`config.mk`:
```
export PLATFORM = ihp-sg13g2
export DESIGN_NAME = vga_sync_receiver
export DESIGN_NICKNAME = d
export VERILOG_FILES = /design/src/rtl/vga_rx_pkg.sv /design/src/rtl/vga_edge_counter.sv /design/src/rtl/vga_sync_receiver.sv
export SDC_FILE = /design/constraint.sdc
export NUM_CORES = 1
export LEC_CHECK = 0
export CORE_UTILIZATION = 56
export CTS_CLUSTER_SIZE = 7
export DETAILED_ROUTE_END_ITERATION = 7
export DONT_BUFFER_PORTS = 1
export HOLD_SLACK_MARGIN = 0.03
export PLACE_DENSITY_LB_ADDON = 0.25
export SKIP_CTS_REPAIR_TIMING = 1
export SLEW_MARGIN = 15
export SYNTH_ARGS = -nofsm -noshare
export SYNTH_HDL_FRONTEND = slang
export SYNTH_HIERARCHICAL = 1
export SYNTH_SLANG_ARGS = --single-unit
```
`constraint.sdc`:
```
create_clock -name clk -period 2.3 [get_ports clk]
set_clock_uncertainty 0.15 [all_clocks]
set_input_delay 0.23 -clock clk [delete_from_list [all_inputs] [get_ports clk]]
set_output_delay 0.23 -clock clk [all_outputs]
set_load 0.005 [all_outputs]
```
`src/rtl/vga_rx_pkg.sv`:
```
// vga_rx_pkg: shared state type, default 640x480@60 timing and field widths for the VGA receiver
package vga_rx_pkg;
  typedef enum logic [1:0] {SEARCH, TRACK, LOCKED} state_e;
  localparam int H_TOTAL_DEF     = 800;
  localparam int H_ACT_START_DEF = 144;
  localparam int H_ACTIVE_DEF    = 640;
  localparam int V_TOTAL_DEF     = 525;
  localparam int V_ACT_START_DEF = 35;
  localparam int V_ACTIVE_DEF    = 480;
  localparam int LOCK_FRAMES_DEF = 2;
  localparam int RGB_W   = 8;
  localparam int H_CNT_W = 11;
  localparam int V_CNT_W = 10;
  localparam int XY_W    = 10;
endpackage

```
`src/rtl/vga_edge_counter.sv`:
```
// vga_edge_counter: sync leading-edge detect plus saturating counter with a length compare
// clk/rst: clock, async active-high reset; en_i: sample strobe; sync_i: raw sync level;
// inc_i: count request; edge_o: leading edge this sample; len_ok_o: count == LEN-1;
// cnt_d_o: counter value after this sample
module vga_edge_counter #(
  parameter int W        = 11,
  parameter int LEN      = 800,
  parameter bit SYNC_POL = 1'b1
) (
  input  logic         clk,
  input  logic         rst,
  input  logic         en_i,
  input  logic         sync_i,
  input  logic         inc_i,
  output logic         edge_o,
  output logic         len_ok_o,
  output logic [W-1:0] cnt_d_o
);
  logic         prev_q;
  logic [W-1:0] cnt_q, cnt_d;
  always_comb begin
    edge_o = en_i && (sync_i == SYNC_POL) && !prev_q;
    cnt_d  = edge_o ? '0 : (en_i && inc_i && cnt_q != '1) ? cnt_q + W'(1) : cnt_q;
  end
  assign len_ok_o = cnt_q == W'(LEN - 1);
  assign cnt_d_o  = cnt_d;
  always_ff @(posedge clk or posedge rst)
    if (rst) begin
      prev_q <= 1'b0;
      cnt_q  <= '0;
    end else begin
      if (en_i) prev_q <= sync_i == SYNC_POL;
      cnt_q <= cnt_d;
    end
endmodule

```
`src/rtl/vga_sync_receiver.sv`:
```
// vga_sync_receiver: measures VGA line/frame timing, locks after good frames, emits an (x,y,rgb) pixel stream
// Inputs: clk, rst (async active-high), pix_en (pixel strobe), hsync_in, vsync_in, rgb_in (RGB332).
// Outputs: pix_valid/pix_x/pix_y/pix_rgb (1-clk latency pixel stream), frame_start at (0,0),
// locked (timing lock), h_err (bad line or hsync watchdog pulse), v_err (bad frame pulse).
module vga_sync_receiver
  import vga_rx_pkg::*;
#(
  parameter int H_TOTAL     = H_TOTAL_DEF,
  parameter int V_TOTAL     = V_TOTAL_DEF,
  parameter int H_ACT_START = H_ACT_START_DEF,
  parameter int H_ACTIVE    = H_ACTIVE_DEF,
  parameter int V_ACT_START = V_ACT_START_DEF,
  parameter int V_ACTIVE    = V_ACTIVE_DEF,
  parameter bit SYNC_POL    = 1'b1,
  parameter int LOCK_FRAMES = LOCK_FRAMES_DEF
) (
  input  logic             clk,
  input  logic             rst,
  input  logic             pix_en,
  input  logic             hsync_in,
  input  logic             vsync_in,
  input  logic [RGB_W-1:0] rgb_in,
  output logic             pix_valid,
  output logic [XY_W-1:0]  pix_x,
  output logic [XY_W-1:0]  pix_y,
  output logic [RGB_W-1:0] pix_rgb,
  output logic             frame_start,
  output logic             locked,
  output logic             h_err,
  output logic             v_err
);
  localparam logic [H_CNT_W-1:0] H_LO   = H_CNT_W'(H_ACT_START);
  localparam logic [H_CNT_W-1:0] H_HI   = H_CNT_W'(H_ACT_START + H_ACTIVE);
  localparam logic [H_CNT_W-1:0] H_WDOG = H_CNT_W'(2 * H_TOTAL - 1);
  localparam logic [V_CNT_W-1:0] V_LO   = V_CNT_W'(V_ACT_START);
  localparam logic [V_CNT_W-1:0] V_HI   = V_CNT_W'(V_ACT_START + V_ACTIVE);
  localparam logic [7:0]         GOOD_LOCK = 8'(LOCK_FRAMES);
  state_e               state_q;
  logic                 hs_edge, vs_edge, h_len_ok, v_len_ok;
  logic                 h_seen_q, herr_seen_q;
  logic [7:0]           good_q;
  logic [H_CNT_W-1:0]   h_cnt_d;
  logic [V_CNT_W-1:0]   v_cnt_d;
  logic                 wdog, h_err_d, frame_good, fire;
  logic [XY_W-1:0]      x_d, y_d;
  vga_edge_counter #(.W(H_CNT_W), .LEN(H_TOTAL), .SYNC_POL(SYNC_POL)) u_h (
    .clk(clk), .rst(rst), .en_i(pix_en), .sync_i(hsync_in), .inc_i(1'b1),
    .edge_o(hs_edge), .len_ok_o(h_len_ok), .cnt_d_o(h_cnt_d)
  );
  // lines are counted on hsync edges; a coincident vsync edge clears the count instead
  vga_edge_counter #(.W(V_CNT_W), .LEN(V_TOTAL), .SYNC_POL(SYNC_POL)) u_v (
    .clk(clk), .rst(rst), .en_i(pix_en), .sync_i(vsync_in), .inc_i(hs_edge),
    .edge_o(vs_edge), .len_ok_o(v_len_ok), .cnt_d_o(v_cnt_d)
  );
  always_comb begin
    // h_cnt can only land on the watchdog value by counting up, so this fires once per timeout
    wdog       = pix_en && h_seen_q && h_cnt_d == H_WDOG;
    h_err_d    = (hs_edge && h_seen_q && !h_len_ok) || wdog;
    // an h_err on the closing sample of a frame still spoils that frame
    frame_good = v_len_ok && !herr_seen_q && !h_err_d;
    // window uses post-sample counts so the sync-edge sample itself is position 0
    fire = state_q == LOCKED && pix_en && h_cnt_d >= H_LO && h_cnt_d < H_HI &&
           v_cnt_d >= V_LO && v_cnt_d < V_HI;
    x_d  = XY_W'(h_cnt_d - H_LO);
    y_d  = v_cnt_d - V_LO;
  end
  always_ff @(posedge clk or posedge rst)
    if (rst) begin
      state_q     <= SEARCH;
      good_q      <= '0;
      h_seen_q    <= 1'b0;
      herr_seen_q <= 1'b0;
      pix_valid   <= 1'b0;
      pix_x       <= '0;
      pix_y       <= '0;
      pix_rgb     <= '0;
      frame_start <= 1'b0;
      locked      <= 1'b0;
      h_err       <= 1'b0;
      v_err       <= 1'b0;
    end else begin
      h_seen_q    <= hs_edge || (h_seen_q && !wdog);
      herr_seen_q <= !vs_edge && (herr_seen_q || h_err_d);
      h_err       <= h_err_d;
      v_err       <= 1'b0;
      pix_valid   <= fire;
      frame_start <= fire && x_d == '0 && y_d == '0;
      if (fire) begin
        pix_x   <= x_d;
        pix_y   <= y_d;
        pix_rgb <= rgb_in;
      end
      case (state_q)
        SEARCH: if (vs_edge) begin
          state_q <= TRACK;
          good_q  <= '0;
        end
        TRACK: if (vs_edge && frame_good && good_q + 8'd1 == GOOD_LOCK) begin
          state_q <= LOCKED;
          locked  <= 1'b1;
          good_q  <= '0;
        end else if (vs_edge && frame_good) begin
          good_q <= good_q + 8'd1;
        end else if (vs_edge || h_err_d) begin
          good_q <= '0;
          v_err  <= vs_edge;
        end
        LOCKED: if ((vs_edge && !frame_good) || h_err_d) begin
          state_q <= SEARCH;
          locked  <= 1'b0;
          good_q  <= '0;
          v_err   <= vs_edge && !frame_good;
        end
        default: begin
          state_q <= SEARCH;
          locked  <= 1'b0;
        end
      endcase
    end
endmodule
```
# After elaboration in Yosys (flattened, before gate mapping)
# Cells that the tools add are included.
# Widths: inputs -> output; s select.
# totals
ff_bits	68
inputBits	13
out_inout_bits	33
word_cells	105
# classes
addsub	5
magnitude_cmp	4
eq_ne	12
n_mux	22
bitwise	1
n_reduce_logical	45
# op_table
op	n
$mux 8	5
$logic_and 1x1->1	25
$pmux 8 s3	1
$mux 11	2
$logic_not 10->1	2
$mux 10	2
$add 11x1->11 const B	1
$eq 11x10->1 const B	1
$eq 11x11->1 const B	1
$ge 11x8->1 const B	1
$lt 11x10->1 const B	1
$ne 11x11->1 const B	1
$add 10x1->10 const B	1
$eq 10x10->1 const B	1
$ge 10x6->1 const B	1
$lt 10x10->1 const B	1
$ne 10x10->1 const B	1
$sub 10x6->10 const B	1
$sub 10x8->10 const B	1
$add 8x1->8 const B	1
$eq 8x2->1 const B	1
$logic_not 1->1	8
$mux 1	6
$mux 2	3
14 further kinds	20

# Depth between registers and ports, before layout
# Gate-level depths: netlist of the first run.
# depth
depth_word	14
depth_mapped	15
depth_no_buf	12

# By module
# Netlist of the first run, hierarchy kept.
# by_module_without_submodules
mod	n_inst	cells_per_inst	area_per_inst_um2
vga_sync_receiver	1	222	4129.5
vga_edge_counter (u_h)	1	76	1208.4
vga_edge_counter (u_v)	1	65	1056.0

# Least setup slack after synthesis of the first run
# OpenSTA, ideal clock, no wires.
# synth_path
path_type	input-to-reg
startpoint	in hsync_in
endpoint	reg pix_x[8]
setup_time_ps	122
t_arrival_ps	2102
setup_slack_ps	-74
path_stages	15
path_cell_list	nand2_1 nand2b_1 inv_1 buf_1 nand4_1 nor3_2 nor2_1 nor3_1 nor3_1 and3_1 a221oi_1 nand2b_2 buf_8 buf_8 mux2_1
# synth_between
elab_chain_cells	9
# synth_rtl
item	line	source
start: declaration	vga_sync_receiver.sv:20	input logic hsync_in,
$logic_and 1x1->1 * (2 in series)	vga_edge_counter.sv:22	edge_o = en_i && (sync_i == SYNC_POL) && !prev_q;
named net hs_edge	vga_sync_receiver.sv:39	logic hs_edge, vs_edge, h_len_ok, v_len_ok;
$logic_and 1x1->1 * (2 in series)	vga_edge_counter.sv:23	cnt_d = edge_o ? '0 : (en_i && inc_i && cnt_q != '1) ? cnt_q + W'(1) : cnt_q;
$mux 10 * (2 in series)	vga_edge_counter.sv:23	
named net v_cnt_d[6]	vga_sync_receiver.sv:43	logic [V_CNT_W-1:0] v_cnt_d;
$ge 10x6->1	vga_sync_receiver.sv:63	v_cnt_d >= V_LO && v_cnt_d < V_HI;
$logic_and 1x1->1	vga_sync_receiver.sv:62	fire = state_q == LOCKED && pix_en && h_cnt_d >= H_LO && h_cnt_d < H_HI &&
$logic_and 1x1->1 *	vga_sync_receiver.sv:63	
end signal: assignment	vga_sync_receiver.sv:74	pix_x <= '0;
end signal: assignment	vga_sync_receiver.sv:89	pix_x <= x_d;
end: declaration	vga_sync_receiver.sv:24	output logic [XY_W-1:0] pix_x,
# The timed path passes the listed nets; every way through them passes the cells marked *.
# A chain may end at the register's enable or synchronous reset.

# Worst setup path in the final report of the first run
# layout_path
startpoint	reg u_h.cnt_q[1]
endpoint	reg good_q[1]
# layout_between
elab_chain_cells	14
# layout_rtl
item	line	source
start: declaration	vga_edge_counter.sv:20	logic [W-1:0] cnt_q, cnt_d;
start signal: assignment	vga_edge_counter.sv:33	cnt_q <= cnt_d;
parallel branches: the longest is 2 deep, another holds $add 11x1->11	-	
$mux 11 * (2 in series)	vga_edge_counter.sv:23	
named net h_cnt_d[2]	vga_sync_receiver.sv:42	logic [H_CNT_W-1:0] h_cnt_d;
$eq 11x11->1 *	vga_sync_receiver.sv:57	wdog = pix_en && h_seen_q && h_cnt_d == H_WDOG;
$logic_and 1x1->1 *	vga_sync_receiver.sv:57	
$logic_or 1x1->1 *	vga_sync_receiver.sv:58	h_err_d = (hs_edge && h_seen_q && !h_len_ok) || wdog;
$logic_not 1->1	vga_sync_receiver.sv:60	frame_good = v_len_ok && !herr_seen_q && !h_err_d;
$logic_and 1x1->1	vga_sync_receiver.sv:60	
$logic_not 1->1	vga_sync_receiver.sv:108	LOCKED: if ((vs_edge && !frame_good) || h_err_d) begin
$logic_and 1x1->1	vga_sync_receiver.sv:108	
$logic_or 1x1->1	vga_sync_receiver.sv:108	
$ne 2x1->1 (no source line)	-	
$reduce_and 4->1 (no source line)	-	
end signal: assignment	vga_sync_receiver.sv:103	good_q <= good_q + 8'd1;
end: declaration	vga_sync_receiver.sv:41	logic [7:0] good_q;
# Mark *: on every way through the listed nets, which the timed path passes.

==> results of run 1 <==
==> Yosys cell counts, drive strengths merged <==
library cell  number  share of area
buf                6          0.015
xnor2             10          0.023
or3                4         0.0079
a22oi              1         0.0017
nor3              22          0.035
nor2b              9          0.013
and3               2         0.0040
nand2             27          0.031
nor4              10          0.020
a21oi             29          0.042
or4                4         0.0091
xor2               3         0.0068
and4               6          0.014
a21o               1         0.0020
and2              12          0.017
dfrbpq            68           0.52
nor2              16          0.018
a221oi             4         0.0091
nand3              6         0.0085
or2                5         0.0077
nand3b             2         0.0040
nand2b            10          0.016
nand4             11          0.019
mux2              28          0.079
o21ai             33          0.047
tiehi              1         0.0011
inv               33          0.028
==> cell type report <==
class | count | area [um2]
inverters | 33 | 181.4
repair buffers | 84 | 798.3
flip-flops and latches | 68 | 3331
clock inverters | 12 | 65.32
multi-input cells | 255 | 2872
clock buffers | 17 | 391.9
fillers | 473 | 3221
tie cells | 2 | 14.52
==> critical path, delay by kind of cell, from the launching register on <==
kind	cells	cell delay [ns]
AND/OR/NAND/NOR	5	0.79
AO/OA/AOI/OAI	3	0.39
buffers and inverters	3	0.37
flip-flops	1	0.22
multiplexers	1	0.16
==> worst max path at each step <==
stage,from,end,slack (ns),cells past startpoint
after floorplan,hsync_in,pix_rgb[0],0.02,15
final,u_h/cnt_q[1],good_q[1],0.1,12
after global placement,pix_en,pix_y[5],0.06,14
after global routing,u_h/cnt_q[1],good_q[1],-0.05,14
after detailed placement,hsync_in,pix_y[5],-0.07,14
after CTS,u_h/cnt_q[2],pix_y[5],0.01,11
==> per-layer routing <==
layer	global-route usage	part of all wire
Metal4	0.001384	0.031
Metal3	0.1265	0.44
Metal5	0	0
Metal2	0.2054	0.53
==> cells by family after synthesis <==
| kind of cell | share of synthesized area |
|---|---|
| buffers and inverters | 0.04342 |
| DFF | 0.5210 |
| xor gates and xnor gates | 0.02951 |
| AOI/OAI and AO/OA | 0.1016 |
| other | 0.001135 |
| and+or+nand+nor | 0.2239 |
| muxes | 0.07946 |
==> sequential cells by signal (all words and copies together) (netlist names) <==
| signal | count |
|---|---|
| u_h/cnt_q | 11 |
| pix_x | 10 |
| pix_y | 10 |
| u_v/cnt_q | 10 |
| good_q | 8 |
| pix_rgb | 8 |
| state_q | 2 |
| frame_start | 1 |
| h_err | 1 |
| h_seen_q | 1 |
| herr_seen_q | 1 |
| locked | 1 |
| pix_valid | 1 |
| u_h/prev_q | 1 |
| u_v/prev_q | 1 |
| v_err | 1 |
==> where the power goes <==
part	switching, mW	internal (mW)	total (mW)
clock	0.343	0.539	0.883
combinational	0.0656	0.0508	0.116
sequential	0.0131	1.62	1.63
total	0.422	2.21	2.63
==> flow_summary.yaml, run 1 <==
setup_path:
  worstSetupEndpointType: "flip-flop"
  slowest_stage: "dfrbpq_1"
  crit_path_frequent_cell: "buf_1"
  crit_required_ns: 2.36
  rr_endpoint: "good_q[1]"
  r2r_start: "u_h/cnt_q[1]"
  critPathKind: "reg2reg"
  cp_slowest_stage_delay_ns: 0.22
  critPathMaxFanout: 5
  cp.arrival_ns: 2.27
  rr_worst_depth: 12
  start_kind: "flip-flop"
  reg2reg_slack_ns: 0.1
  worstPathCellList: "nand4_1, buf_1, buf_1, nor4_2, nor3_1, mux2_1, nand4_1, nor4_1, buf_1, a221oi_1, a221oi_1, o21ai_1"
synth:
  synth.distinct_cells: 36
  synthesis.instances: 363
  syn_area_per_cell_um2: 17.61
  synth-seq-area-share: 0.5210
  synth.cell_area_mm2: 0.006394
  ys_seq_elements: 68
  yosysWarnings: 5
floorplanning:
  initial_core_util: 0.5879
  io_pins: 46
  fp-row-count: 27
  die_h_um: 141.9
  n_tap_cell: 0
  die_area_mm2: 0.02012
  die_w_um: 141.9
  core_area_mm2: 0.01088
power:
  p_leak_nw: 253.9
  p_per_area_mw_per_mm2: 343.8
  fin_total_pwr_mw: 2.631
  ir_drop_mv: 4.617
drt:
  avgViaCountPerCell: 6.416
  drtIter0Drc: 269
  routed-wl-metal3_um: 5184
  wl_metal2_um: 6238
  firstDrtPassIters: 4
  drc_errors: 0
  wl_metal4_um: 368
  drt-total-wl_um: 11790
  ant_nets: 0
  vias: 3022
  wl_per_cell_um: 25.04
sta:
  setup_tns_ns: 0
  holdWs_ns: 0.06001
  worst_pin_slew_ns: 0.2797
  slew_viol_final: 0
  hold_viol: 0
  fin_crit_sh: 0.9585
  fin_ws_ns: 0.09539
  setup_viol: 0
  min_period_ns: 2.205
  drv_fanout: 1
  slew-limit-headroom: 0.8885
  max_clock_freq_mhz: 453.6
placement:
  hpwlAfterDp_um: 8819
  place_area_mm2: 0.006771
  io_buffers: 0
  placed_cells: 414
  dpl_worst_slack_ns: -0.07262
  gp_congestion: 0.5306
job:
  maxCapViolations: 0
clock_network:
  clock-root-buffer: "buf_4"
  cts_tree: "done"
  cts_made_buffers: 17
  clock-sinks: 68
  clockBufferDepth: 2
  path_clk_slew_ns: 0.04
  h-tree-depth: 4
  clock_latency_ns: 0.33
min_path:
  hp-class: "in2reg"
  hold_depth: 4
  min_from: "pix_en"
  holdPathEnd: "u_v/cnt_q[0]"
layout:
  mostFrequentLayoutCell: "dfrbpq_1"
  fin_util: 0.7039
  final_cells: 471
  final_cell_mix: "dfrbpq_1 (68), buf_1 (61), inv_1 (44), o21ai_1 (33), mux2_1 (27)"
  nets: 474
  drive_above_1_share: 0.1189
  design_area_mm2: 0.007655
  diodes: 0
  synthToLayoutAreaGrowth_pct: 19.72
status:
  violations: "fanout limit"
  status: "finished with violations"
global_route:
  grt_max_degree: 17
  grt_overflow: 0
  grt_usage: 0.08106
  antenna_found_initial: 0
  grt_pass1_wl_um: 18010
  first_global_vias: 2813
(Power assumes the default switching activity.)
==> run 2: changes to the inputs <==
--- a/config.mk
+++ b/config.mk
@@ -5,6 +5,7 @@
 export SDC_FILE = /design/constraint.sdc
 export NUM_CORES = 1
 export LEC_CHECK = 0
+export CORE_MARGIN = 22
 export CORE_UTILIZATION = 56
 export CTS_CLUSTER_SIZE = 7
 export DETAILED_ROUTE_END_ITERATION = 7
==> flow_summary.yaml, run 2 (same netlist as run 1, synthesis figures left out) <==
drt:
  ant_nets: 0
  firstDrtPassIters: 4
  wl_per_cell_um: 25.47
  vias: 2986
  drt-total-wl_um: 11840
  drtIter0Drc: 164
  drc_errors: 0
  avgViaCountPerCell: 6.422
setup_path:
  critPathMaxFanout: 8
  cp.arrival_ns: 2.32
  cp_slowest_stage_delay_ns: 0.24
  rr_worst_depth: 11
  start_kind: "flip-flop"
  worstSetupEndpointType: "flip-flop"
  r2r_start: "u_h/cnt_q[2]"
  critPathKind: "reg2reg"
  worstPathCellList: "nand4_1, or2_2, nor3_1, mux2_1, nor4_2, nor2b_1, a221oi_1, nand2b_2, buf_1, buf_8, mux2_1"
  reg2reg_slack_ns: 0.03
  rr_endpoint: "pix_rgb[6]"
  slowest_stage: "a221oi_1"
  crit_path_frequent_cell: "mux2_1"
  crit_required_ns: 2.36
clock_network:
  cts_made_buffers: 17
  clock-sinks: 68
  clock-root-buffer: "buf_4"
  h-tree-depth: 4
  clock_latency_ns: 0.33
  clockBufferDepth: 2
  path_clk_slew_ns: 0.03
  cts_tree: "done"
placement:
  gp_congestion: 0.5139
  place_area_mm2: 0.006726
  hpwlAfterDp_um: 8637
  placed_cells: 412
  io_buffers: 0
  dpl_worst_slack_ns: -0.07456
power:
  p_per_area_mw_per_mm2: 347.8
  p_int_mw: 2.208
  p_leak_nw: 279.1
  p_clk_frac: 0.332
  switching_power_uw: 413.3
  swShare: 0.1576
  ir_drop_mv: 2.720
  combPwrFrac: 0.045
  pwr-share-seq: 0.623
layout:
  synthToLayoutAreaGrowth_pct: 17.91
  final_cells: 465
  drive_above_1_share: 0.1075
  fillers: 535
  fin_util: 0.6684
  largest_reg_flops: 11
  mostFrequentLayoutCell: "dfrbpq_1"
  final_cell_mix: "dfrbpq_1 (67), buf_1 (57), inv_1 (45), o21ai_1 (33), mux2_1 (28)"
  nets: 468
  diodes: 0
  top_register: "u_h/cnt_q"
  design_area_mm2: 0.007539
global_route:
  grt_overflow: 0
  antenna_found_initial: 0
  grt_usage: 0.07208
  grt_max_degree: 17
  grt_pass1_wl_um: 18150
  first_global_vias: 2947
sta:
  drv_fanout: 1
  slew-limit-headroom: 0.9023
  fin_ws_ns: 0.03152
  slew_viol_final: 0
  setup_viol: 0
  fin_crit_sh: 0.9863
  max_clock_freq_mhz: 440.8
  worst_pin_slew_ns: 0.2449
  min_period_ns: 2.268
  hold_viol: 0
floorplanning:
  fp-row-count: 28
  core_area_mm2: 0.01128
  die_area_mm2: 0.02276
  n_tap_cell: 0
  initial_core_util: 0.5669
  die_h_um: 150.9
  io_pins: 46
  die_w_um: 150.9
job:
  maxCapViolations: 0
status:
  status: "finished with violations"
  violations: "fanout limit"
min_path:
  hp-class: "in2async"
run 2: cell type report:
class,count,area (um2),share of cell area
Tie cell,2,14.52,0.001925
Sequential cell,68,3333,0.4421
Timing Repair Buffer,78,705.8,0.09362
Clock buffer,17,391.9,0.05199
Inverter,33,179.6,0.02383
Multi-Input combinational cell,255,2849,0.3779
Clock inverter,12,65.32,0.008664
run 2: worst max path at each step:
stage | start | end | slack, ns
6_report | u_h/cnt_q[2] | pix_rgb[6] | 0.03
5_1_grt | u_h/cnt_q[2] | pix_y[1] | -0.07
4_1_cts | u_h/cnt_q[6] | pix_rgb[3] | -0.03
3_5_place_dp | pix_en | pix_rgb[3] | -0.07
3_3_place_gp | pix_en | pix_rgb[1] | -0.006
2_1_floorplan | hsync_in | pix_rgb[0] | 0.02
run 2: power groups by stage:
stage                     clock [mW]  combinational, mW  sequential [mW]
final                          0.871              0.117             1.63
after global routing           0.938              0.130             1.64
after CTS                      0.886              0.101             1.63
after detailed placement           0              0.100             1.65
after global placement             0             0.0975             1.65
after floorplan                    0             0.0628             1.65
run 2: metal layers:
| metal | vias to the layer above | share of wire | wire length [um] | track usage |
|---|---|---|---|---|
| Metal1 | 1536 | - | - | - |
| Metal2 | 1372 | 0.50 | 5957 | 0.1736 |
| Metal3 | 78 | 0.45 | 5368 | 0.1178 |
| Metal4 | 0 | 0.044 | 518 | 0.003963 |
| Metal5 | - | 0 | 0 | 0 |
run 2: per-stage QoR:
step / TNS, ns / hold slack, ns / total power [mW]
floorplan: 0 / 0.1125 / 1.709
global placement: -0.03357 / 0.1339 / 1.746
detailed placement: -0.7601 / 0.1474 / 1.749
CTS: -0.1963 / -0.1688 / 2.621
global route: -1.142 / 0.06228 / 2.704
finish: 0 / 0.04777 / 2.622
run 2: worst max-delay path, delay by kind of cell, from the launching register on:
family	cells	cell delay [ns]
multiplexers	2	0.37
AO/OA/AOI/OAI	1	0.24
flip-flops	1	0.21
AND/OR/NAND/NOR	6	0.95
buffers and inverters	2	0.23
==> run 3: changes to the inputs <==
--- a/config.mk
+++ b/config.mk
@@ -12,6 +12,7 @@
 export DONT_BUFFER_PORTS = 1
 export HOLD_SLACK_MARGIN = 0.03
 export PLACE_DENSITY_LB_ADDON = 0.25
+export REMOVE_ABC_BUFFERS = 1
 export SKIP_CTS_REPAIR_TIMING = 1
 export SLEW_MARGIN = 15
 export SYNTH_ARGS = -nofsm -noshare
==> flow_summary.yaml, run 3 (same netlist as run 1, synthesis figures left out) <==
clock_network:
  h-tree-depth: 4
  clock-sinks: 68
  cts_tree: "done"
  clock-root-buffer: "buf_4"
  clock_latency_ns: 0.33
  path_clk_slew_ns: 0.03
  clockBufferDepth: 2
  cts_made_buffers: 17
drt:
  vias: 2870
  wl_metal4_um: 144
  drt-total-wl_um: 11230
  ant_nets: 0
  wl_metal2_um: 5922
  avgViaCountPerCell: 6.294
  drc_errors: 0
  drtIter0Drc: 166
  wl_per_cell_um: 24.63
  firstDrtPassIters: 4
  routed-wl-metal3_um: 5141
layout:
  largest_reg_flops: 11
  synthToLayoutAreaGrowth_pct: 16.43
  diodes: 0
  nets: 459
  final_cell_mix: "dfrbpq_1 (68), buf_1 (49), inv_1 (44), o21ai_1 (33), mux2_1 (27)"
  design_area_mm2: 0.007444
  fillers: 551
  top_register: "u_h/cnt_q"
  drive_above_1_share: 0.1053
  mostFrequentLayoutCell: "dfrbpq_1"
sta:
  hold_viol: 0
  fin_ws_ns: 0.09304
  min_period_ns: 2.207
  worst_pin_slew_ns: 0.2475
  drv_fanout: 1
  slew_viol_final: 0
  max_clock_freq_mhz: 453.1
  slew-limit-headroom: 0.9013
  setup_viol: 0
  fin_crit_sh: 0.9595
  setup_tns_ns: 0
setup_path:
  crit_family: "simple AND/OR/NAND/NOR gates"
  path_buf_inv: 5
  critPathMaxFanout: 8
  worst-path-stages: 15
  r2r_start: "u_h/prev_q"
  rr_endpoint: "pix_x[3]"
  crit_required_ns: 2.36
  cp_slowest_stage_delay_ns: 0.21
  rr_worst_depth: 15
  worstPathCellList: "inv_1, nand2b_1, inv_2, nand4_1, nor3_2, and4_1, nor3_1, nor3_1, buf_1, nor2_1, a221oi_1, nand2b_2, buf_4, buf_4, mux2_1"
  critPathKind: "reg2reg"
  reg2reg_slack_ns: 0.09
  cp.arrival_ns: 2.27
  start_kind: "flip-flop"
  worstSetupEndpointType: "flip-flop"
  slowest_stage: "nor3_2"
power:
  p_per_area_mw_per_mm2: 351.2
  ir_drop_mv: 5.276
  p_leak_nw: 280.7
global_route:
  grt_pass1_wl_um: 17450
  grt_overflow: 0
  grt_max_degree: 17
  grt_usage: 0.06987
  antenna_found_initial: 0
  first_global_vias: 2881
floorplanning:
  die_area_mm2: 0.02276
  io_pins: 46
  die_h_um: 150.9
  die_w_um: 150.9
  fp-row-count: 28
  core_area_mm2: 0.01128
  initial_core_util: 0.5669
  n_tap_cell: 0
placement:
  io_buffers: 0
  hpwlAfterDp_um: 8432
  gp_congestion: 0.5281
  dpl_worst_slack_ns: -0.1351
  place_area_mm2: 0.006670
status:
  status: "finished with violations"
  violations: "fanout limit"
min_path:
  hp-class: "in2async"
job:
  maxCapViolations: 0
run 3: cell count changes in the layout (fill, tap and decap cells not counted), sizes merged:
| cell | change |
|---|---|
| dlygate4sd3 | -1 |
| buf | -8 |
run 3: power by group:
group	switching (mW)	total [mW]	internal [mW]
combinational	0.0662	0.112	0.0461
clock	0.330	0.869	0.539
sequential	0.0137	1.63	1.62
total	0.410	2.61	2.20
run 3: per-layer routing:
layer | GRT usage | share of wire | vias up
Metal5 | 0 | 0.0018 | -
Metal4 | 0.0002086 | 0.013 | 2
Metal3 | 0.1181 | 0.46 | 38
Metal2 | 0.1667 | 0.53 | 1327
Metal1 | - | - | 1503
run 3: worst max path at each step:
stage,end,startpoint,slack (ns)
2_1_floorplan,pix_rgb[0],hsync_in,-0.17
3_3_place_gp,pix_x[2],hsync_in,-0.08
3_5_place_dp,pix_x[4],hsync_in,-0.14
4_1_cts,pix_x[4],u_h/cnt_q[2],-0.04
5_1_grt,pix_x[4],u_h/cnt_q[1],-0.02
6_report,pix_x[3],u_h/prev_q,0.09
run 3: worst reg2reg max path, stage delays in order, from the launching register on:
cell	delay (ns)
dfrbpq_1	0.17
inv_1	0.04
nand2b_1	0.11
inv_2	0.07
nand4_1	0.15
nor3_2	0.21
and4_1	0.19
nor3_1	0.06
nor3_1	0.13
buf_1	0.11
nor2_1	0.04
a221oi_1	0.12
nand2b_2	0.13
buf_4	0.11
buf_4	0.13
mux2_1	0.17
run 3: layout make-up:
class / count / area [um2] / share of cell area
tie cells: 2 / 14.52 / 0.001950
multi-input cells: 255 / 2827 / 0.3797
inverters: 33 / 181.4 / 0.02437
clock buffers: 17 / 391.9 / 0.05264
flip-flops and latches: 68 / 3331 / 0.4475
clock inverters: 12 / 65.32 / 0.008774
repair buffers: 69 / 633.2 / 0.08506
run 3: through the flow:
stage / cells / hold WS [ns] / total power [mW] / utilization
after detailed placement: 408 / 0.1370 / 1.746 / 0.5914
after global routing: 456 / 0.05833 / 2.697 / 0.6601
after global placement: 408 / 0.1342 / 1.744 / 0.5914
after CTS: 437 / -0.1801 / 2.614 / 0.6319
after floorplan: 358 / 0.1125 / 1.709 / -
final: 456 / 0.06505 / 2.615 / 0.6601
